This run uses the IHP SG13G2 PDK with a modified .lib file. The gates' delay, capacitance and power values were changed, so the results differ from those of the original IHP SG13G2. The other PDK files (.lef, .gds, wire RC) are unchanged.

[src/rtl/mem_pkg.sv]
// rtl/mem_pkg.sv - shared types and constants for the SDRAM command-port arbiter
package mem_pkg;

    typedef enum logic [1:0] {
        IDLE  = 2'd0,
        ISSUE = 2'd1,
        WAIT  = 2'd2
    } state_t;

    localparam int PORT_CPU = 0;
    localparam int PORT_DMA = 1;

    localparam int AW_DEF = 24;
    localparam int DW_DEF = 16;

endpackage

[src/rtl/rr_pick2.sv]
// rtl/rr_pick2.sv - combinational two-way round-robin picker
module rr_pick2
    import mem_pkg::*;
(
    input  logic [1:0] req,
    input  logic       last,
    output logic       sel,
    output logic       valid
);

    always_comb begin
        valid = |req;
        sel   = 1'(PORT_CPU);
        // On a tie the port that was not served last wins
        if (req == 2'b11) begin
            sel = ~last;
        end else if (req[PORT_DMA]) begin
            sel = 1'(PORT_DMA);
        end
    end

endmodule

[src/rtl/mem_arbiter.sv]
// rtl/mem_arbiter.sv - two-port arbiter and sequencer for the SDRAM controller command port
module mem_arbiter
    import mem_pkg::*;
#(
    parameter int AW      = AW_DEF,
    parameter int DW      = DW_DEF,
    parameter int TIMEOUT = 1023
) (
    input  logic          clki,
    input  logic          rst_n,
    input  logic [1:0]    req,
    input  logic [1:0]    we,
    input  logic [AW-1:0] addr0,
    input  logic [AW-1:0] addr1,
    input  logic [DW-1:0] wdata0,
    input  logic [DW-1:0] wdata1,
    output logic [1:0]    gnt,
    output logic [1:0]    done,
    output logic [1:0]    err,
    output logic [DW-1:0] rdata,
    output logic [AW-1:0] sd_addr,
    output logic [DW-1:0] sd_wdata,
    output logic          sd_read,
    output logic          sd_write,
    input  logic [DW-1:0] sd_rdata,
    input  logic          sd_busy,
    input  logic          sd_ready
);

    localparam int CW = $clog2(TIMEOUT + 1);
    localparam logic [CW-1:0] CNT_MAX = CW'(TIMEOUT);

    state_t        state_q, state_d;
    logic          sel_q, sel_d;
    logic          we_q, we_d;
    logic          last_q, last_d;
    logic [AW-1:0] addr_q, addr_d;
    logic [DW-1:0] wdata_q, wdata_d;
    logic [DW-1:0] rdata_q, rdata_d;
    logic [CW-1:0] cnt_q, cnt_d;
    logic [1:0]    gnt_q, gnt_d;
    logic [1:0]    done_q, done_d;
    logic [1:0]    err_q, err_d;

    logic          pick_sel;
    logic          pick_valid;
    logic          complete;

    rr_pick2 u_pick (
        .req   (req),
        .last  (last_q),
        .sel   (pick_sel),
        .valid (pick_valid)
    );

    // A ready seen in the first WAIT cycle may be left over from the previous access
    assign complete = (cnt_q != '0) && sd_ready && !sd_busy;

    always_comb begin
        state_d = state_q;
        sel_d   = sel_q;
        we_d    = we_q;
        last_d  = last_q;
        addr_d  = addr_q;
        wdata_d = wdata_q;
        rdata_d = rdata_q;
        cnt_d   = cnt_q;
        gnt_d   = '0;
        done_d  = '0;
        err_d   = '0;

        case (state_q)
            IDLE: begin
                if (pick_valid) begin
                    sel_d          = pick_sel;
                    we_d           = we[pick_sel];
                    addr_d         = pick_sel ? addr1 : addr0;
                    wdata_d        = pick_sel ? wdata1 : wdata0;
                    last_d         = pick_sel;
                    gnt_d[pick_sel] = 1'b1;
                    state_d        = ISSUE;
                end
            end
            ISSUE: begin
                if (!sd_busy) begin
                    cnt_d   = '0;
                    state_d = WAIT;
                end
            end
            WAIT: begin
                cnt_d = (cnt_q == CNT_MAX) ? cnt_q : cnt_q + 1'b1;
                if (complete) begin
                    if (!we_q) begin
                        rdata_d = sd_rdata;
                    end
                    done_d[sel_q] = 1'b1;
                    state_d       = IDLE;
                end else if (cnt_q == CNT_MAX) begin
                    rdata_d       = '0;
                    done_d[sel_q] = 1'b1;
                    err_d[sel_q]  = 1'b1;
                    state_d       = IDLE;
                end
            end
            default: begin
                state_d = IDLE;
            end
        endcase
    end

    always_ff @(posedge clki or negedge rst_n) begin
        if (!rst_n) begin
            state_q <= IDLE;
            sel_q   <= 1'b0;
            we_q    <= 1'b0;
            last_q  <= 1'b1;
            addr_q  <= '0;
            wdata_q <= '0;
            rdata_q <= '0;
            cnt_q   <= '0;
            gnt_q   <= '0;
            done_q  <= '0;
            err_q   <= '0;
        end else begin
            state_q <= state_d;
            sel_q   <= sel_d;
            we_q    <= we_d;
            last_q  <= last_d;
            addr_q  <= addr_d;
            wdata_q <= wdata_d;
            rdata_q <= rdata_d;
            cnt_q   <= cnt_d;
            gnt_q   <= gnt_d;
            done_q  <= done_d;
            err_q   <= err_d;
        end
    end

    // Strobes decode straight from state so an asynchronous reset drops them at once
    assign sd_read  = (state_q == ISSUE) && !we_q;
    assign sd_write = (state_q == ISSUE) &&  we_q;

    assign gnt      = gnt_q;
    assign done     = done_q;
    assign err      = err_q;
    assign rdata    = rdata_q;
    assign sd_addr  = addr_q;
    assign sd_wdata = wdata_q;

endmodule

[config.mk]
export PLATFORM = ihp-sg13g2
export DESIGN_NAME = mem_arbiter
export DESIGN_NICKNAME = d
export VERILOG_FILES = /design/src/rtl/mem_pkg.sv /design/src/rtl/rr_pick2.sv /design/src/rtl/mem_arbiter.sv
export SDC_FILE = /design/constraint.sdc
export NUM_CORES = 1
export LEC_CHECK = 0
export BUFFER_PORTS_ARGS = -buffer_cell sg13g2_buf_1
export CORE_ASPECT_RATIO = 2
export CORE_UTILIZATION = 41
export DETAILED_ROUTE_END_ITERATION = 12
export HOLD_SLACK_MARGIN = 0.12
export LIB_FILES = /design/modified/sg13g2_stdcell_typ_1p20V_25C.lib
export PLACE_DENSITY = 0.74
export SYNTH_ARGS = -nofsm -noshare
export SYNTH_HDL_FRONTEND = slang
export SYNTH_SLANG_ARGS = --single-unit
[constraint.sdc]
create_clock -name clki -period 2.5 [get_ports clki]
set_input_delay 0.125 -clock clki [delete_from_list [all_inputs] [get_ports clki]]
set_output_delay 0.125 -clock clki [all_outputs]
set_load 0.01 [all_outputs]
[ihp-sg13g2_excerpts/config.mk]
# Some lines of ihp-sg13g2/config.mk
# The design's config.mk overrides what is set with ?=.
export DONT_USE_CELLS += \
sg13g2_lgcp_1 \
sg13g2_sighold \
sg13g2_slgcp_1 \
sg13g2_dfrbp_2
export IO_PLACER_V ?= Metal2
export IO_PLACER_H ?= Metal3
export MIN_ROUTING_LAYER    ?= Metal2
export MAX_ROUTING_LAYER    ?= Metal5
[ihp-sg13g2_excerpts/tech.lef]
# Some lines of ihp-sg13g2/lef/sg13g2_tech.lef
LAYER Metal2
  TYPE ROUTING ;
  DIRECTION VERTICAL ;
  PITCH 0.48 ;
  WIDTH 0.20 ;
END Metal2
LAYER Metal3
  TYPE ROUTING ;
  DIRECTION HORIZONTAL ;
  PITCH 0.42 ;
  WIDTH 0.20 ;
END Metal3
LAYER Metal4
  TYPE ROUTING ;
  DIRECTION VERTICAL ;
  PITCH 0.48 ;
  WIDTH 0.20 ;
END Metal4
LAYER Metal5
  TYPE ROUTING ;
  DIRECTION HORIZONTAL ;
  PITCH 0.42 ;
  WIDTH 0.20 ;
END Metal5
# Some lines of ihp-sg13g2/lef/sg13g2_stdcell.lef
SITE CoreSite
  CLASS CORE ;
  SIZE 0.48 BY 3.78 ;
END CoreSite
[ihp-sg13g2_excerpts/setRC.tcl]
# Some lines of ihp-sg13g2/setRC.tcl
# Resistance in kohm and capacitance in pF, per um of wire. Final timing uses extracted values instead.
set_layer_rc -layer Metal2 -resistance 2.53519E-03 -capacitance 1.69121E-04
set_layer_rc -layer Metal3 -resistance 1.54329E-03 -capacitance 1.82832E-04
set_layer_rc -layer Metal4 -resistance 6.31424E-04 -capacitance 1.66454E-04
set_layer_rc -layer Metal5 -resistance 6.84051E-04 -capacitance 8.57431E-05
set_wire_rc -signal -resistance 2.07259E-03 -capacitance 1.73072E-04
set_wire_rc -clock -resistance 2.48603E-03 -capacitance 1.44812E-04
[ihp-sg13g2_excerpts/modified/cells.lib]
/* Modified .lib (not the original IHP SG13G2 values) */
/* An excerpt, not the whole library; the values are the modified ones that the flow read. Cells:
   for some kinds of gate, the type with the most instances after synthesis of run 1. Some cells of
   the worst setup path after layout of run 1 are included. Some of that path's arcs have their
   delay table, with only the index points near the path's slews and loads. The other tables are
   samples, cut to their first index points. Everything else is left out. */
/* /design/modified/sg13g2_stdcell_typ_1p20V_25C.lib (modified) */
library (sg13g2_stdcell_typ_1p20V_25C) {
  delay_model : table_lookup;
  capacitive_load_unit (1,pf);
  leakage_power_unit : "1pW";
  time_unit : "1ns";
  voltage_unit : "1V";
  nom_voltage : 1.2;
  power_lut_template (POWER_7x7ds1) {
    variable_1 : input_transition_time;
    variable_2 : total_output_net_capacitance;
  }
  lu_table_template (TIMING_DELAY_7x7ds1) {
    variable_1 : input_net_transition;
    variable_2 : total_output_net_capacitance;
  }
  power_lut_template (passive_POWER_7x1ds1) {
    variable_1 : input_transition_time;
  }
  cell (sg13g2_a22oi_1) {
    area : 10.8486;
    cell_leakage_power : 255.512;
    pin (Y) {
      direction : "output";
      function : "!((A1*A2)+(B1*B2))";
      timing () {
        related_pin : "A1";
        timing_sense : negative_unate;
        timing_type : combinational;
        cell_rise (TIMING_DELAY_7x7ds1) {
          index_1 ("0.0186, 0.0966");
          index_2 ("0.001, 0.0234");
          values ( \
            "0.0378527, 0.129885", \
            "0.0574196, 0.153199" \
          );
        }
      }
    }
    pin (A1) {
      direction : "input";
      capacitance : 0.0033519;
      rise_capacitance : 0.00332702;
      fall_capacitance : 0.00337678;
    }
    pin (A2) {
      direction : "input";
      capacitance : 0.00334335;
      rise_capacitance : 0.00339882;
      fall_capacitance : 0.00328788;
    }
    pin (B1) {
      direction : "input";
      capacitance : 0.0032809;
      rise_capacitance : 0.00342905;
      fall_capacitance : 0.00313276;
    }
    pin (B2) {
      direction : "input";
      capacitance : 0.00325662;
      rise_capacitance : 0.00332509;
      fall_capacitance : 0.00318816;
    }
  }
  cell (sg13g2_and2_1) {
    area : 9.072;
    cell_leakage_power : 152.747;
    pin (X) {
      direction : "output";
      function : "(A*B)";
      timing () {
        related_pin : "A";
        timing_sense : positive_unate;
        timing_type : combinational;
        cell_rise (TIMING_DELAY_7x7ds1) {
          index_1 ("0.0186, 0.0966, 0.174");
          index_2 ("0.001, 0.0234");
          values ( \
            "0.0656345, 0.133731", \
            "0.0975023, 0.166563", \
            "0.118415, 0.188293" \
          );
        }
      }
    }
    pin (A) {
      direction : "input";
      capacitance : 0.00272054;
      rise_capacitance : 0.00272248;
      fall_capacitance : 0.00271859;
    }
    pin (B) {
      direction : "input";
      capacitance : 0.00271365;
      rise_capacitance : 0.00277077;
      fall_capacitance : 0.00265653;
    }
  }
  cell (sg13g2_buf_1) {
    area : 7.2576;
    pin (X) {
      direction : "output";
      function : "A";
      timing () {
        related_pin : "A";
        timing_sense : positive_unate;
        timing_type : combinational;
        cell_rise (TIMING_DELAY_7x7ds1) {
          index_1 ("0.0966, 0.174, 0.3294");
          index_2 ("0.001, 0.0234, 0.039, 0.0648, 0.108");
          values ( \
            "0.0846338, 0.152213, 0.196733, 0.269984, 0.392724", \
            "0.105864, 0.174195, 0.21863, 0.292005, 0.414581", \
            "0.135566, 0.206758, 0.25111, 0.324153, 0.446586" \
          );
        }
      }
    }
    pin (A) {
      direction : "input";
      capacitance : 0.00291977;
      rise_capacitance : 0.00295762;
      fall_capacitance : 0.00288192;
    }
  }
  cell (sg13g2_buf_2) {
    area : 9.072;
    cell_leakage_power : 317.704;
    pin (X) {
      direction : "output";
      function : "A";
    }
    pin (A) {
      direction : "input";
      capacitance : 0.00337885;
      rise_capacitance : 0.00343527;
      fall_capacitance : 0.00332242;
    }
  }
  cell (sg13g2_dfrbpq_1) {
    area : 48.9888;
    cell_leakage_power : 954.665;
    pin (Q) {
      direction : "output";
      function : "IQ";
      timing () {
        related_pin : "CLK";
        timing_sense : non_unate;
        timing_type : rising_edge;
        cell_fall (TIMING_DELAY_7x7ds1) {
          index_1 ("0.0186, 0.0966, 0.174");
          index_2 ("0.001, 0.0234, 0.039, 0.0648");
          values ( \
            "0.111085, 0.150565, 0.175486, 0.216618", \
            "0.138164, 0.177734, 0.202754, 0.243865", \
            "0.156367, 0.195917, 0.22091, 0.262007" \
          );
        }
      }
    }
    pin (CLK) {
      direction : "input";
      capacitance : 0.0034344;
      rise_capacitance : 0.00368199;
      fall_capacitance : 0.00314555;
      internal_power () {
        rise_power (passive_POWER_7x1ds1) {
          index_1 ("0.0186, 0.0966, 0.174");
          values ( \
            "0.0156865, 0.0151379, 0.0151754" \
          );
        }
      }
    }
    pin (D) {
      direction : "input";
      capacitance : 0.00176033;
      rise_capacitance : 0.00174782;
      fall_capacitance : 0.00177285;
    }
    pin (RESET_B) {
      direction : "input";
      capacitance : 0.00630746;
      rise_capacitance : 0.00631977;
      fall_capacitance : 0.00629719;
    }
    ff (IQ,IQN) {
      clear : "RESET_B'";
      clocked_on : "CLK";
      next_state : "D";
    }
  }
  cell (sg13g2_inv_1) {
    area : 5.4432;
    cell_leakage_power : 77.4939;
    pin (Y) {
      direction : "output";
      function : "!(A)";
      timing () {
        related_pin : "A";
        timing_sense : negative_unate;
        timing_type : combinational;
        cell_rise (TIMING_DELAY_7x7ds1) {
          index_1 ("0.0186, 0.0966");
          index_2 ("0.001, 0.0234");
          values ( \
            "0.013984, 0.0577299", \
            "0.0270867, 0.0866177" \
          );
        }
      }
    }
    pin (A) {
      direction : "input";
      capacitance : 0.00361299;
      rise_capacitance : 0.00367819;
      fall_capacitance : 0.00354779;
    }
  }
  cell (sg13g2_mux2_1) {
    area : 18.144;
    cell_leakage_power : 369.509;
    pin (X) {
      direction : "output";
      function : "(!S*A0)+(S*A1)";
      timing () {
        related_pin : "A0";
        timing_sense : positive_unate;
        timing_type : combinational;
        cell_rise (TIMING_DELAY_7x7ds1) {
          index_1 ("0.0186, 0.0966");
          index_2 ("0.001, 0.0234, 0.039");
          values ( \
            "0.0816506, 0.154637, 0.200513", \
            "0.118354, 0.191684, 0.23766" \
          );
        }
      }
    }
    pin (A0) {
      direction : "input";
      capacitance : 0.00297519;
      rise_capacitance : 0.00302062;
      fall_capacitance : 0.00292975;
    }
    pin (A1) {
      direction : "input";
      capacitance : 0.00308653;
      rise_capacitance : 0.00313178;
      fall_capacitance : 0.00304128;
    }
    pin (S) {
      direction : "input";
      capacitance : 0.00540383;
      rise_capacitance : 0.00545335;
      fall_capacitance : 0.00535431;
    }
  }
  cell (sg13g2_nand2_1) {
    area : 7.2576;
    cell_leakage_power : 117.806;
    pin (Y) {
      direction : "output";
      function : "!(A*B)";
      internal_power () {
        related_pin : "B";
        rise_power (POWER_7x7ds1) {
          index_1 ("0.0186, 0.0966, 0.174");
          index_2 ("0.001, 0.0234, 0.039");
          values ( \
            "0.00184142, 0.0019807, 0.0019574", \
            "0.00169741, 0.0018522, 0.0018571", \
            "0.00180724, 0.00179398, 0.00182901" \
          );
        }
      }
    }
    pin (A) {
      direction : "input";
      capacitance : 0.00297251;
      rise_capacitance : 0.00301547;
      fall_capacitance : 0.00292955;
    }
    pin (B) {
      direction : "input";
      capacitance : 0.00306746;
      rise_capacitance : 0.00318891;
      fall_capacitance : 0.00294601;
    }
  }
  cell (sg13g2_nand3_1) {
    area : 9.072;
    pin (Y) {
      direction : "output";
      function : "!(A*B*C)";
      timing () {
        related_pin : "B";
        timing_sense : negative_unate;
        timing_type : combinational;
        cell_fall (TIMING_DELAY_7x7ds1) {
          index_1 ("0.174, 0.3294, 0.6408");
          index_2 ("0.001, 0.0234, 0.039");
          values ( \
            "0.0964369, 0.254611, 0.349713", \
            "0.119542, 0.308527, 0.411013", \
            "0.151558, 0.395689, 0.514605" \
          );
        }
      }
    }
    pin (A) {
      direction : "input";
      capacitance : 0.00296616;
      rise_capacitance : 0.00300321;
      fall_capacitance : 0.00292911;
    }
    pin (B) {
      direction : "input";
      capacitance : 0.00309977;
      rise_capacitance : 0.00320836;
      fall_capacitance : 0.00299119;
    }
    pin (C) {
      direction : "input";
      capacitance : 0.00306855;
      rise_capacitance : 0.00319326;
      fall_capacitance : 0.00294383;
    }
  }
  cell (sg13g2_nor2_1) {
    area : 7.2576;
    cell_leakage_power : 101.167;
    pin (Y) {
      direction : "output";
      function : "!(A+B)";
      timing () {
        related_pin : "A";
        timing_sense : negative_unate;
        timing_type : combinational;
        cell_rise (TIMING_DELAY_7x7ds1) {
          index_1 ("0.0186, 0.0966, 0.174");
          index_2 ("0.001, 0.0234");
          values ( \
            "0.0377531, 0.155625", \
            "0.0590495, 0.183636", \
            "0.0706212, 0.208076" \
          );
        }
      }
    }
    pin (A) {
      direction : "input";
      capacitance : 0.00425695;
      rise_capacitance : 0.00421705;
      fall_capacitance : 0.00429685;
    }
    pin (B) {
      direction : "input";
      capacitance : 0.00408668;
      rise_capacitance : 0.00418988;
      fall_capacitance : 0.00398348;
    }
  }
  cell (sg13g2_o21ai_1) {
    area : 9.072;
    cell_leakage_power : 186.161;
    pin (Y) {
      direction : "output";
      function : "!((A1+A2)*B1)";
      timing () {
        related_pin : "A1";
        timing_sense : negative_unate;
        timing_type : combinational;
        cell_rise (TIMING_DELAY_7x7ds1) {
          index_1 ("0.0186, 0.0966");
          index_2 ("0.001, 0.0234");
          values ( \
            "0.0721888, 0.241517", \
            "0.102976, 0.276515" \
          );
        }
      }
    }
    pin (A1) {
      direction : "input";
      capacitance : 0.00404586;
      rise_capacitance : 0.00415702;
      fall_capacitance : 0.0039347;
    }
    pin (A2) {
      direction : "input";
      capacitance : 0.00400872;
      rise_capacitance : 0.00423305;
      fall_capacitance : 0.00378439;
    }
    pin (B1) {
      direction : "input";
      capacitance : 0.00385156;
      rise_capacitance : 0.00395954;
      fall_capacitance : 0.00374357;
    }
  }
  cell (sg13g2_or3_1) {
    area : 12.7008;
    cell_leakage_power : 125.581;
    pin (X) {
      direction : "output";
      function : "(A+B+C)";
      timing () {
        related_pin : "A";
        timing_sense : positive_unate;
        timing_type : combinational;
        cell_rise (TIMING_DELAY_7x7ds1) {
          index_1 ("0.0186, 0.0966");
          index_2 ("0.001, 0.0234, 0.039");
          values ( \
            "0.040025, 0.0819621, 0.109062", \
            "0.065374, 0.107556, 0.134631" \
          );
        }
      }
      internal_power () {
        related_pin : "C";
        rise_power (POWER_7x7ds1) {
          index_1 ("0.0186, 0.0966");
          index_2 ("0.001, 0.0234");
          values ( \
            "0.00479436, 0.00517802", \
            "0.00455912, 0.00484502" \
          );
        }
      }
    }
    pin (A) {
      direction : "input";
      capacitance : 0.0028796;
      rise_capacitance : 0.00289134;
      fall_capacitance : 0.00286786;
    }
    pin (B) {
      direction : "input";
      capacitance : 0.00280567;
      rise_capacitance : 0.00284646;
      fall_capacitance : 0.00276488;
    }
    pin (C) {
      direction : "input";
      capacitance : 0.00266742;
      rise_capacitance : 0.00277432;
      fall_capacitance : 0.00256053;
    }
  }
}
Results with the modified .lib:
Word level (Yosys, flattened, before mapping)
Cells that the tools add are included.
Cells by class
  bitwise gates (word level): 1
  reductions and logical operators: 17
  $lt $le $gt $ge: 4
  add/subtract/negate cells: 1
  equal/unequal tests: 9
  muxes and demuxes: 28
Operators by type and width (number)
  16-bit two-way mux: 4
  24-bit two-way mux: 1
  2-bit two-way mux: 11
  10-bit two-way mux: 2
  10-bit case mux with 2 select lines: 1
  10-bit by 1-bit adder with 10-bit output, second input constant: 1
  10-bit == test, second input constant: 1
  10-bit nonzero test: 1
  3-bit AND reduction: 3
  2-bit inequality test, second input constant: 4
  1-bit logical AND: 6
  1-bit two-way mux: 6
  2-bit case mux with 3 select lines: 1
  2-bit == test, second input constant: 2
  1-bit by 2-bit < comparator with 1-bit output, second input constant: 2
  2-bit nonzero test: 2
  3-bit inequality test, second input constant: 1
  1-bit demux with 1-bit select: 2
  2-bit by 1-bit == test with 1-bit output, second input constant: 1
  1-bit >= comparator, second input constant: 2
  1-bit zero test: 2
  2-bit zero test: 1
  2-bit AND reduction: 1
  2-bit OR reduction: 1
  1-bit inverter: 1
Word-level totals
  register bits after elaboration: 77
  logic and storage cells: 71
  bits of input ports: 104

Longest topological paths before layout
Gate-level depths: netlist of run 1.
  depth in word-level cells: 8
  gate-level depth with buffers: 6
  mapped depth without buffers: 4

Hierarchy
Synthesis of run 1 repeated with hierarchy kept, for this count alone.
Unflattened totals
  cell total of the unflattened synthesis: 482
  area total of the unflattened synthesis: 7610.7 um^2
By module, submodules not included
  mem_arbiter: instances 1, sequential area each 3772.1 um^2, cells an instance 479, area an instance 7581.7 um^2
  rr_pick2: instances 1, sequential area each 0.0 um^2, cells an instance 3, area an instance 29.0 um^2

Worst setup path before layout of run 1
No wires, ideal clock.
  path type: register to register
  start point: reg cnt_q[8]
  end point: reg rdata_q[6], in the netlist rdata[6]
  arrival: 792 ps
  library setup time: 85 ps
  buffers on the path: 2
  setup slack: 1624 ps
  cell stages (with the launch flop): 7
  period minus slack after synthesis: 876 ps
  data required time: 2415 ps
  cells stage by stage: dfrbpq_1 nor4_2 and4_1 buf_4 buf_8 nor3_1 or3_1
On the way
  word-level cells in the longest chain between the ends: 5
  elaborated cells on any way between the ends: 8
  those cells by class: 2 x eq/ne; 1 x mux; 5 x reduce/logical
RTL lines
  start: declaration: RTL line mem_arbiter.sv:40  | logic [CW-1:0] cnt_q, cnt_d;
  start signal: assignment: RTL line mem_arbiter.sv:132  | cnt_q <= cnt_d;
  10-bit nonzero test: RTL line mem_arbiter.sv:57  | assign complete = (cnt_q != '0) && sd_ready && !sd_busy;
  1-bit logical AND (2 in series): RTL line mem_arbiter.sv:57
  2-bit inequality test (no line) / 2-bit nonzero test (equally long branches)
  3-bit AND reduction (no line)
  end signal: assignment: RTL line mem_arbiter.sv:131  | rdata_q <= rdata_d;
  end: declaration: RTL line mem_arbiter.sv:39  | logic [DW-1:0] rdata_q, rdata_d;
Several ways; a longest one is shown, not always the timed one.
A chain may end at the register's enable or synchronous reset.

Worst setup path in the final report of run 1
  start point: reg state_q[1]
  end point: reg addr_q[21], in the netlist sd_addr[21]
On the way
  word-level cells in the longest chain between the ends: 2
RTL lines
  start: declaration: RTL line mem_arbiter.sv:33  | state_t state_q, state_d;
  start signal: assignment: RTL line mem_arbiter.sv:125  | state_q <= state_d;
  2-bit zero test: RTL line mem_arbiter.sv:72  | case (state_q)
  2-bit AND reduction (no line)
  end signal: assignment: RTL line mem_arbiter.sv:129  | addr_q <= addr_d;
  end: declaration: RTL line mem_arbiter.sv:37  | logic [AW-1:0] addr_q, addr_d;
Every way passes these cells.

Use of the excerpt's cells after synthesis of run 1
Cells by type
  nand2_1: number 91, area 660.4 um^2
  nand3_1: number 88, area 798.3 um^2
  dfrbpq_1: number 77, area 3772.1 um^2
  nor2_1: number 24, area 174.2 um^2
  inv_1: number 23, area 125.2 um^2
  a22oi_1: number 19, area 206.1 um^2
  buf_2: number 19, area 172.4 um^2
  or3_1: number 17, area 215.9 um^2
  buf_1: number 10, area 72.6 um^2
  o21ai_1: number 7, area 63.5 um^2
  and2_1: number 4, area 36.3 um^2
  mux2_1: number 3, area 54.4 um^2
  other types (17): number 105, area 1282.8 um^2
  all cells: number 487, area 7634.3 um^2

Cell delays on the worst setup path of the routed design of run 1
Loads are pin plus wire capacitance. Wire resistance can move a delay away from a plain table lookup.
Launch
  path type: register to register
  clock arrival at the launching flip-flop: 0.3384 ns
Arc by arc
  dfrbpq_1: arc CLK -> Q, transitions rise -> fall, input wire delay 0.0000 ns, slew at the input 0.0309 ns, load 0.0312 pF, arc delay 0.1670 ns
  nor2_1: arc A -> Y, transitions fall -> rise, input wire delay 0.0005 ns, slew at the input 0.0728 ns, load 0.0144 pF, arc delay 0.1257 ns
  nor2b_1: arc B_N -> Y, transitions rise -> rise, input wire delay 0.0001 ns, slew at the input 0.1227 ns, load 0.0358 pF, arc delay 0.2840 ns
  buf_1: arc A -> X, transitions rise -> rise, input wire delay 0.0005 ns, slew at the input 0.2740 ns, load 0.0214 pF, arc delay 0.1886 ns
  buf_1: arc A -> X, transitions rise -> rise, input wire delay 0.0003 ns, slew at the input 0.0991 ns, load 0.0251 pF, arc delay 0.1577 ns
  buf_1: arc A -> X, transitions rise -> rise, input wire delay 0.0004 ns, slew at the input 0.1110 ns, load 0.0425 pF, arc delay 0.2103 ns
  nand3_1: arc B -> Y, transitions rise -> fall, input wire delay 0.0009 ns, slew at the input 0.1818 ns, load 0.0050 pF, arc delay 0.1260 ns
  nand3_1: arc C -> Y, transitions fall -> rise, input wire delay 0.0000 ns, slew at the input 0.0824 ns, load 0.0047 pF, arc delay 0.0688 ns
  dlygate4sd3_1: arc A -> X, transitions rise -> rise, input wire delay 0.0000 ns, slew at the input 0.0502 ns, load 0.0048 pF, arc delay 0.3822 ns
At the end point
  arrival: 2.0516 ns
  data required time: 2.7541 ns
  setup slack: 0.7025 ns

Results with the modified .lib:
==> flow_metrics.env, run 1 <==
export IMPL_finish_instance_area_sq_um=11100
export IMPL_io_pins=168
export IMPL_rsz0062_at_grt="no"
export IMPL_path_class="reg2reg"
export IMPL_clk_pin_slew_ns=0.03
export IMPL_seq_area_frac_synth_pct=49.4
export IMPL_p_comb_share_pct=30.4
export IMPL_critical_path_peak_fanout=8
export IMPL_clkPwrFrac_pct=20.7
export IMPL_drcViolationCount=0
export IMPL_ant_nets=0
export IMPL_hpwlAfterDp_mm=15.2
export IMPL_root_buffer="buf_8"
export IMPL_fin_util_pct=61.4
export IMPL_cts_buffers=17
export IMPL_start_kind="flop"
export IMPL_drt_pass1_iterations=4
export IMPL_pre_cts_ws_ns=1.10
export IMPL_gp_congestion=0.605
export IMPL_worst_pin_slew_ns=0.383
export IMPL_maxSlewHeadroom_pct=84.7
export IMPL_whs_path_depth=4
export IMPL_routed_via_count=4678
export IMPL_drt_iter0_drc=298
export IMPL_coreArea_sq_um=18100
export IMPL_htreeDepth=4
export IMPL_cts_tree="built"
export IMPL_cts_resized_gates=0
export IMPL_syn_to_final_growth_pct=45.9
export IMPL_max_stage_delay_ns=0.38
export IMPL_powerDensity_nw_per_um2=628
export IMPL_mostFrequentLayoutCells="buf_1, dlygate4sd3_1, nand2_1"
export IMPL_post_drt_wl_per_cell_um=25.9
export IMPL_clockBufferDepth=2
export IMPL_hold_class="in2reg"
export IMPL_finalWorstSetupSlack_ns=0.702
export IMPL_final_setup_viol_count=0
export IMPL_diodes=0
export IMPL_yosysTopAreaCell="dfrbpq_1"
export IMPL_synthTopCellsByArea="dfrbpq_1, nand3_1, nand2_1"
export IMPL_cts_sinks=77
export IMPL_fin_skew_ns=0.00567
export IMPL_cp_data_required_time_ns=2.75
export IMPL_intPower_mw=5.26
export IMPL_fin_crit_ns=1.80
export IMPL_taps=0
export IMPL_clk_latency_ns=0.34
export IMPL_ys_warn_count=1
export IMPL_num_nets_final=894
export IMPL_ir_worst_vdd_mv=5.79
export IMPL_fp_dieW_um=131
export IMPL_drive_gt1_share_pct=2.78
export IMPL_outcome="complete, but fails checks"
export IMPL_synthDominantCellAreaShare_pct=49.4
export IMPL_grt_pass1_wl_mm=31.9
export IMPL_p_seq_share_pct=48.8
export IMPL_post_route_period_util_pct=71.9
export IMPL_cp_common_cell="buf_1"
export IMPL_fanout_violations=1
export IMPL_die_area_sq_um=30000
export IMPL_finalWirelength_mm=20.5
export IMPL_cp_end_kind="flop"
export IMPL_routed_via_density=5.91
export IMPL_swShare_pct=24.8
export IMPL_antenna_found_initial=0
export IMPL_max_cap_viol_count=0
export IMPL_final_common_cell="buf_1"
export IMPL_violations="fanout limit"
export IMPL_critical_path_arrival_ns=2.05
export IMPL_die_y_um=228
export IMPL_track_usage_pct=9.59
export IMPL_dpl_cell_area_sq_um=8760
export IMPL_fin_tns_setup_ns=0
export IMPL_initial_core_util_pct=42.1
export IMPL_switching_power_mw=1.73
export IMPL_worstPathCellList="nor2_1 > nor2b_1 > buf_1 > buf_1 > buf_1 > nand3_1 > nand3_1 > dlygate4sd3_1"
export IMPL_rows=50
export IMPL_grt_pass1_vias=4486
export IMPL_grt_max_degree=17
export IMPL_final_hold_violation_count=0
export IMPL_critPathSlowestCell="dlygate4sd3_1"
export IMPL_portBuffers=167
export IMPL_grt_ovfl_total=0
export IMPL_finalMaxSlewViolations=0
export IMPL_syn_nets=591
export IMPL_synth_avg_cell_area_sq_um=15.7
export IMPL_p_leak_nw=667
export IMPL_ys_ff_latch=77
export IMPL_max_freq_mhz=556
export IMPL_synthCells=487
export IMPL_ff2ff_path_depth=8
export IMPL_synth_cell_area_sq_um=7630
export IMPL_ys_types=29
[routing by layer]
| metal | global-route usage (%) | routed length (um) | vias up |
|---|---|---|---|
| Metal3 | 12.2 | 7880 | 220 |
| Metal2 | 27.9 | 11200 | 2102 |
| Metal1 | - | - | 2351 |
| Metal5 | 0 | 30 | - |
| Metal4 | 0.475 | 1380 | 5 |
[worst paths after layout]
path	from	to	slack (ns)
max	state_q[1]	sd_addr[21]	0.70
min	sd_ready	rdata[8]	0.15
max reg2reg	state_q[1]	sd_addr[21]	0.70
min reg2reg	last_q	last_q	0.22
max in group asynchronous	rst_n	sd_wdata[11]	1.89
min in group asynchronous	rst_n	sd_wdata[6]	0.28
[flip-flops by register name (all words and copies together) (netlist names), 2 cells and up]
name / flops
cnt_q: 10
done: 2
err: 2
gnt: 2
rdata: 16
sd_addr: 24
sd_wdata: 16
state_q: 2
[cell type report]
type	instances	area (sq um)
inverter	23	125
clock inverter	3	16.3
sequential	77	3770
fill	905	7010
timing repair buffer	326	3270
multi-input combinational	345	3210
clock buffer	17	749
[synthesized netlist by cell type, drive strengths merged]
library cell	number
dfrbpq	77
a21oi	8
or2	1
nand4	3
nor2	26
mux2	3
nor2b	22
nand2b	6
a21o	6
o21ai	7
nor3	19
nor4	4
and3	3
buf	42
nand2	91
nand3	88
a22oi	19
or3	17
a221oi	16
and2	4
and4	2
inv	23
[worst max-delay path, delay by kind of cell, from the launching register on]
kind          cells  cell delay, ns
flops             1            0.17
buf+inv           4            0.94
simple gates      4            0.61
[cell families after synthesis]
kind of cell | synth area share, %
AOI/OAI and AO/OA | 8.52
buffers and inverters | 8.56
DFF | 49.4
muxes | 0.713
and+or+nand+nor | 32.8
[timing repair]
| action | CTS | global route |
|---|---|---|
| hold buffers | 99 | 0 |
| setup buffers | 0 | 0 |
| hold endpoints to repair | 58 | 0 |
[power groups by stage]
stage               clock (mW)  combinational (mW)  sequential, mW
floorplan                    0                1.14            3.45
global placement             0                1.51            3.43
detailed placement           0                1.55            3.44
CTS                       1.47                2.09            3.42
global route              1.52                2.33            3.46
finish                    1.45                2.13            3.42
[through the flow]
stage / cells / total power, mW / hold WS (ns)
floorplan: 487 / 4.59 / 0.195
global placement: 672 / 4.93 / 0.210
detailed placement: 672 / 4.99 / 0.213
CTS: 791 / 6.98 / 0.131
global route: 791 / 7.31 / 0.144
finish: 791 / 7.00 / 0.151
No activity file was read; power rests on OpenSTA's default activity.
==> inputs of run 2 (changes only) <==
Settings changed: PLACE_DENSITY 0.74 to 0.76.
Clock period 2.5 ns to 1.6 ns, I/O delays scaled along.
Results with the modified .lib:
==> flow_metrics.env, run 2 (synthesis results as in run 1) <==
export IMPL_outcome="complete, but fails checks"
export IMPL_violations="fanout limit"
export IMPL_hpwlAfterDp_mm=15.9
export IMPL_fanout_violations=1
export IMPL_powerDensity_nw_per_um2=977
export IMPL_clk_latency_ns=0.34
export IMPL_r2r_start="state_q[1]"
export IMPL_critical_path_peak_fanout=8
export IMPL_hold_class="in2reg"
export IMPL_largest_register_ffs=24
export IMPL_htreeDepth=4
export IMPL_path_class="reg2reg"
export IMPL_post_route_period_util_pct=94.5
export IMPL_max_freq_mhz=661
export IMPL_rows=50
export IMPL_cts_buffers=17
export IMPL_crit_end="sd_addr[23]"
export IMPL_postCtsSetupRepairBufs=0
export IMPL_fin_crit_ns=1.51
export IMPL_final_hold_violation_count=0
export IMPL_multi_input_comb_area_sq_um=3220
export IMPL_syn_to_final_growth_pct=49.5
export IMPL_finalMaxSlewViolations=0
export IMPL_critical_path_arrival_ns=1.77
export IMPL_maxSlewHeadroom_pct=85.8
export IMPL_post_drt_wl_per_cell_um=26.9
export IMPL_initial_core_util_pct=42.1
export IMPL_die_y_um=228
export IMPL_fp_dieW_um=131
export IMPL_startpoint="state_q[1]"
export IMPL_ir_worst_vdd_mv=11.0
export IMPL_num_nets_final=908
export IMPL_grt_ovfl_total=0
export IMPL_antenna_found_initial=0
export IMPL_gp_congestion=0.599
export IMPL_drt_iter0_drc=274
export IMPL_p_leak_nw=662
export IMPL_io_pins=168
export IMPL_portBuffers=167
export IMPL_start_kind="flop"
export IMPL_coreArea_sq_um=18100
export IMPL_final_common_cell="buf_1"
export IMPL_cp_end_kind="flop"
export IMPL_r2r_slack_ns=0.09
export IMPL_max_cap_viol_count=0
export IMPL_finalWirelength_mm=21.7
export IMPL_diodes=0
export IMPL_wl_metal3_mm=8.30
export IMPL_drive_gt1_share_pct=4.84
export IMPL_root_buffer="buf_8"
export IMPL_track_usage_pct=10.0
export IMPL_fin_skew_ns=0.00454
export IMPL_num_fill_cells=895
export IMPL_clockBufferDepth=2
export IMPL_grt_pass1_wl_mm=33.0
export IMPL_ff2ff_path_depth=7
export IMPL_ant_nets=0
export IMPL_mostFrequentLayoutCells="buf_1, dlygate4sd3_1, nand2_1"
export IMPL_routed_via_count=4847
export IMPL_cts_tree="built"
export IMPL_metal2Wirelength_mm=11.5
export IMPL_grt_pass1_vias=4591
export IMPL_grt_max_degree=17
export IMPL_ff_latch_area_sq_um=3770
export IMPL_taps=0
export IMPL_routed_top_layer="Metal5"
export IMPL_wl_metal4_mm=1.91
export IMPL_drt_pass1_iterations=5
export IMPL_rsz0062_at_grt="no"
export IMPL_final_setup_viol_count=0
export IMPL_die_area_sq_um=30000
export IMPL_routed_via_density=6.02
export IMPL_drcViolationCount=0
export IMPL_clk_pin_slew_ns=0.03
export IMPL_fin_util_pct=62.9
export IMPL_rr_endpoint="sd_addr[23]"
export IMPL_cp_data_required_time_ns=1.86
export IMPL_fin_tns_setup_ns=0
export IMPL_cts_sinks=77
export IMPL_worst_pin_slew_ns=0.355
## run 2: changes by cell type in the layout (fill, tap and decap cells not counted), sizes merged
cell         before  now
dlygate4sd3      99  105
buf             244  252
## run 2: worst min path at each step
| stage | start | end | cells past startpoint |
|---|---|---|---|
| after global placement | last_q | last_q | 1 |
| after floorplan | rst_n | cnt_q[0] | 0 |
| after global routing | req[0] | sel_q | 4 |
| final | req[0] | sel_q | 4 |
| after detailed placement | last_q | last_q | 1 |
| after CTS | req[0] | sel_q | 4 |
## run 2: worst max-delay path, stage by stage, from the launching register on
cell and delay (ns):
dfrbpq_1 0.17, nor2_1 0.15, and3_2 0.27, buf_1 0.16, buf_2 0.16, nand2_1 0.09
nand3_1 0.05, dlygate4sd3_1 0.38
## run 2: area by class of cell
cell class,count,area share [%]
clock buffers,17,6.56
clock inverters,3,0.143
inverters,23,1.10
multi-input cells,345,28.2
flip-flops and latches,77,33.0
repair buffers,340,31.0
## run 2: stage by stage
stage          cell area [sq um]  power [mW]  hold slack, ns  worst slack, ns  cells
5_1_grt                    11400        11.6           0.196          0.00842    805
4_1_cts                    11400        11.1           0.193           0.0216    805
3_3_place_gp                8920        7.82           0.210            0.488    680
3_5_place_dp                8920        7.92           0.214            0.408    680
6_report                   11400        11.1           0.195           0.0879    805
2_1_floorplan               7640        7.17           0.150            0.724    487
## run 2: repair_timing
item	4_1_cts	5_1_grt
endpoints found under the hold margin	69	0
gates resized for setup	0	9
hold buffers	105	0
endpoints found under the setup margin	0	16
## run 2: power breakdown
part           switching, mW  internal [mW]
combinational           1.72           1.80
sequential             0.320           5.01
clock                  0.757           1.53
## run 2: layer usage
metal | vias up | global-route usage, %
Metal4 | 2 | 0.823
Metal1 | 2376 | -
Metal5 | - | 0
Metal2 | 2198 | 28.8
Metal3 | 271 | 12.7
==> inputs of run 3 (changes only) <==
Settings changed: CORE_MARGIN set to 35, CTS_BUF_LIST set to sg13g2_buf_8.
Results with the modified .lib:
==> flow_metrics.env, run 3 (synthesis results as in run 1) <==
export IMPL_outcome="complete, but fails checks"
export IMPL_violations="fanout limit"
export IMPL_swShare_pct=26.8
export IMPL_fin_tns_setup_ns=0
export IMPL_diodes=0
export IMPL_grt_pass1_vias=4794
export IMPL_worst_pin_slew_ns=0.352
export IMPL_max_cap_viol_count=0
export IMPL_fanout_violations=1
export IMPL_post_route_period_util_pct=94.4
export IMPL_ff2ff_path_depth=7
export IMPL_max_stage_delay_ns=0.39
export IMPL_r2r_start="state_q[1]"
export IMPL_initial_core_util_pct=42.1
export IMPL_fp_dieW_um=166
export IMPL_max_freq_mhz=662
export IMPL_clkPwrFrac_pct=13.7
export IMPL_routed_via_count=4921
export IMPL_antenna_found_initial=0
export IMPL_cts_buffers=17
export IMPL_fin_crit_ns=1.51
export IMPL_fin_skew_ns=0.00376
export IMPL_cp_end_kind="flop"
export IMPL_final_hold_violation_count=0
export IMPL_htreeDepth=4
export IMPL_finalWorstSetupSlack_ns=0.0900
export IMPL_hp_start="sd_rdata[13]"
export IMPL_critPathTopFamily="buffers and inverters"
export IMPL_critical_path_peak_fanout=7
export IMPL_largest_register_ffs=24
export IMPL_min_to="rdata[13]"
export IMPL_path_class="reg2reg"
export IMPL_maxSlewHeadroom_pct=86.0
export IMPL_critPathSlowestCell="dlygate4sd3_1"
export IMPL_metal2Wirelength_mm=12.0
export IMPL_cts_tree="built"
export IMPL_rsz0062_at_grt="no"
export IMPL_powerDensity_nw_per_um2=948
export IMPL_whs_path_depth=5
export IMPL_switching_power_mw=2.75
export IMPL_ant_nets=0
export IMPL_taps=0
export IMPL_cts_sinks=77
export IMPL_start_kind="flop"
export IMPL_p_seq_share_pct=52.1
export IMPL_pre_cts_ws_ns=0.411
export IMPL_root_buffer="buf_8"
export IMPL_finalPower_mw=10.3
export IMPL_die_area_sq_um=43800
export IMPL_wl_metal3_mm=11.8
export IMPL_die_y_um=263
export IMPL_clk_latency_ns=0.26
export IMPL_finalMaxSlewViolations=0
export IMPL_finish_instance_area_sq_um=10800
export IMPL_grt_ovfl_total=0
export IMPL_hpwlAfterDp_mm=18.7
export IMPL_post_drt_wl_per_cell_um=31.5
export IMPL_clockBufferDepth=2
export IMPL_routed_via_density=6.17
export IMPL_io_pins=168
export IMPL_rr_endpoint="sd_addr[22]"
export IMPL_cp_num_buf_inv=3
export IMPL_clk_pin_slew_ns=0.03
export IMPL_cp_data_required_time_ns=1.77
export IMPL_p_leak_nw=672
export IMPL_r2r_slack_ns=0.09
export IMPL_finalWirelength_mm=25.1
export IMPL_mostFrequentLayoutCells="buf_1, dlygate4sd3_1, nand2_1"
export IMPL_dpl_cell_area_sq_um=8850
export IMPL_num_fill_cells=913
export IMPL_syn_to_final_growth_pct=42.0
export IMPL_grt_max_degree=17
export IMPL_drt_pass1_iterations=5
export IMPL_drt_iter0_drc=392
export IMPL_postCtsSetupRepairBufs=0
export IMPL_hold_ws_ns=0.133
export IMPL_intPower_mw=7.52
export IMPL_grt_pass1_wl_mm=36.8
export IMPL_hold_class="in2reg"
export IMPL_p_comb_share_pct=34.2
export IMPL_portBuffers=167
export IMPL_rows=50
export IMPL_drcViolationCount=0
export IMPL_final_setup_viol_count=0
export IMPL_drive_gt1_share_pct=4.02
export IMPL_num_nets_final=900
export IMPL_worstPathCellList="nor2_1 > and3_2 > buf_1 > buf_1 > nand2_1 > nand3_1 > dlygate4sd3_1"
export IMPL_final_common_cell="buf_1"
export IMPL_gp_congestion=0.594
export IMPL_critical_path_arrival_ns=1.68
export IMPL_cp_common_cell="buf_1"
export IMPL_coreArea_sq_um=18100
export IMPL_ir_worst_vdd_mv=8.49
export IMPL_track_usage_pct=7.64
export IMPL_wl_metal4_mm=1.29
-- run 3: changes by cell type in the layout (fill, tap and decap cells not counted), sizes merged --
cell / previous run / this run
dlygate4sd3: 105 / 96
buf: 252 / 253
-- run 3: final cells by class --
cell class / count / area, sq um / share of cell area (%)
sequential: 77 / 3770 / 34.8
timing repair buffer: 332 / 3310 / 30.5
multi-input combinational: 345 / 3210 / 29.6
clock buffer: 17 / 401 / 3.70
inverter: 23 / 125 / 1.16
clock inverter: 3 / 16.3 / 0.151
-- run 3: per-stage QoR --
stage | utilization (%) | std cells
after global placement | 48.8 | 681
after floorplan | - | 487
after detailed placement | 48.8 | 681
final | 59.7 | 797
after global routing | 59.7 | 797
after CTS | 59.7 | 797
-- run 3: how the worst max path moves through the flow --
stage / from / end / slack [ns] / cells past startpoint
CTS: state_q[1] / sd_addr[2] / 0.03 / 7
global placement: cnt_q[5] / cnt_q[6] / 0.48 / 4
global route: state_q[1] / sd_wdata[10] / 0.01 / 7
finish: state_q[1] / sd_addr[22] / 0.09 / 7
detailed placement: state_q[1] / sd_addr[2] / 0.41 / 6
floorplan: cnt_q[8] / rdata[6] / 0.72 / 6
-- run 3: tightest hold or removal path: stages --
cell     delay [ns]
buf_1          0.06
nor2b_1        0.06
a22oi_1        0.05
nor3_1         0.04
or3_1          0.07
-- run 3: repair_timing --
action	4_1_cts	5_1_grt
hold buffers	96	0
resized for setup	0	5
endpoints found under the setup margin	0	25
endpoints found under the hold margin	55	0
-- run 3: per-layer routing --
layer / global-route usage [%] / share of wire [%]
Metal3: 12.4 / 47
Metal5: 0 / 0
Metal4: 0.142 / 5.1
Metal2: 18.8 / 48
-- run 3: power by group through the flow --
stage	registers, mW	logic [mW]	clock network [mW]
after global placement	5.35	2.50	0
after global routing	5.41	3.83	1.50
after floorplan	5.39	1.77	0
final	5.35	3.51	1.41
after detailed placement	5.37	2.57	0
after CTS	5.34	3.41	1.42
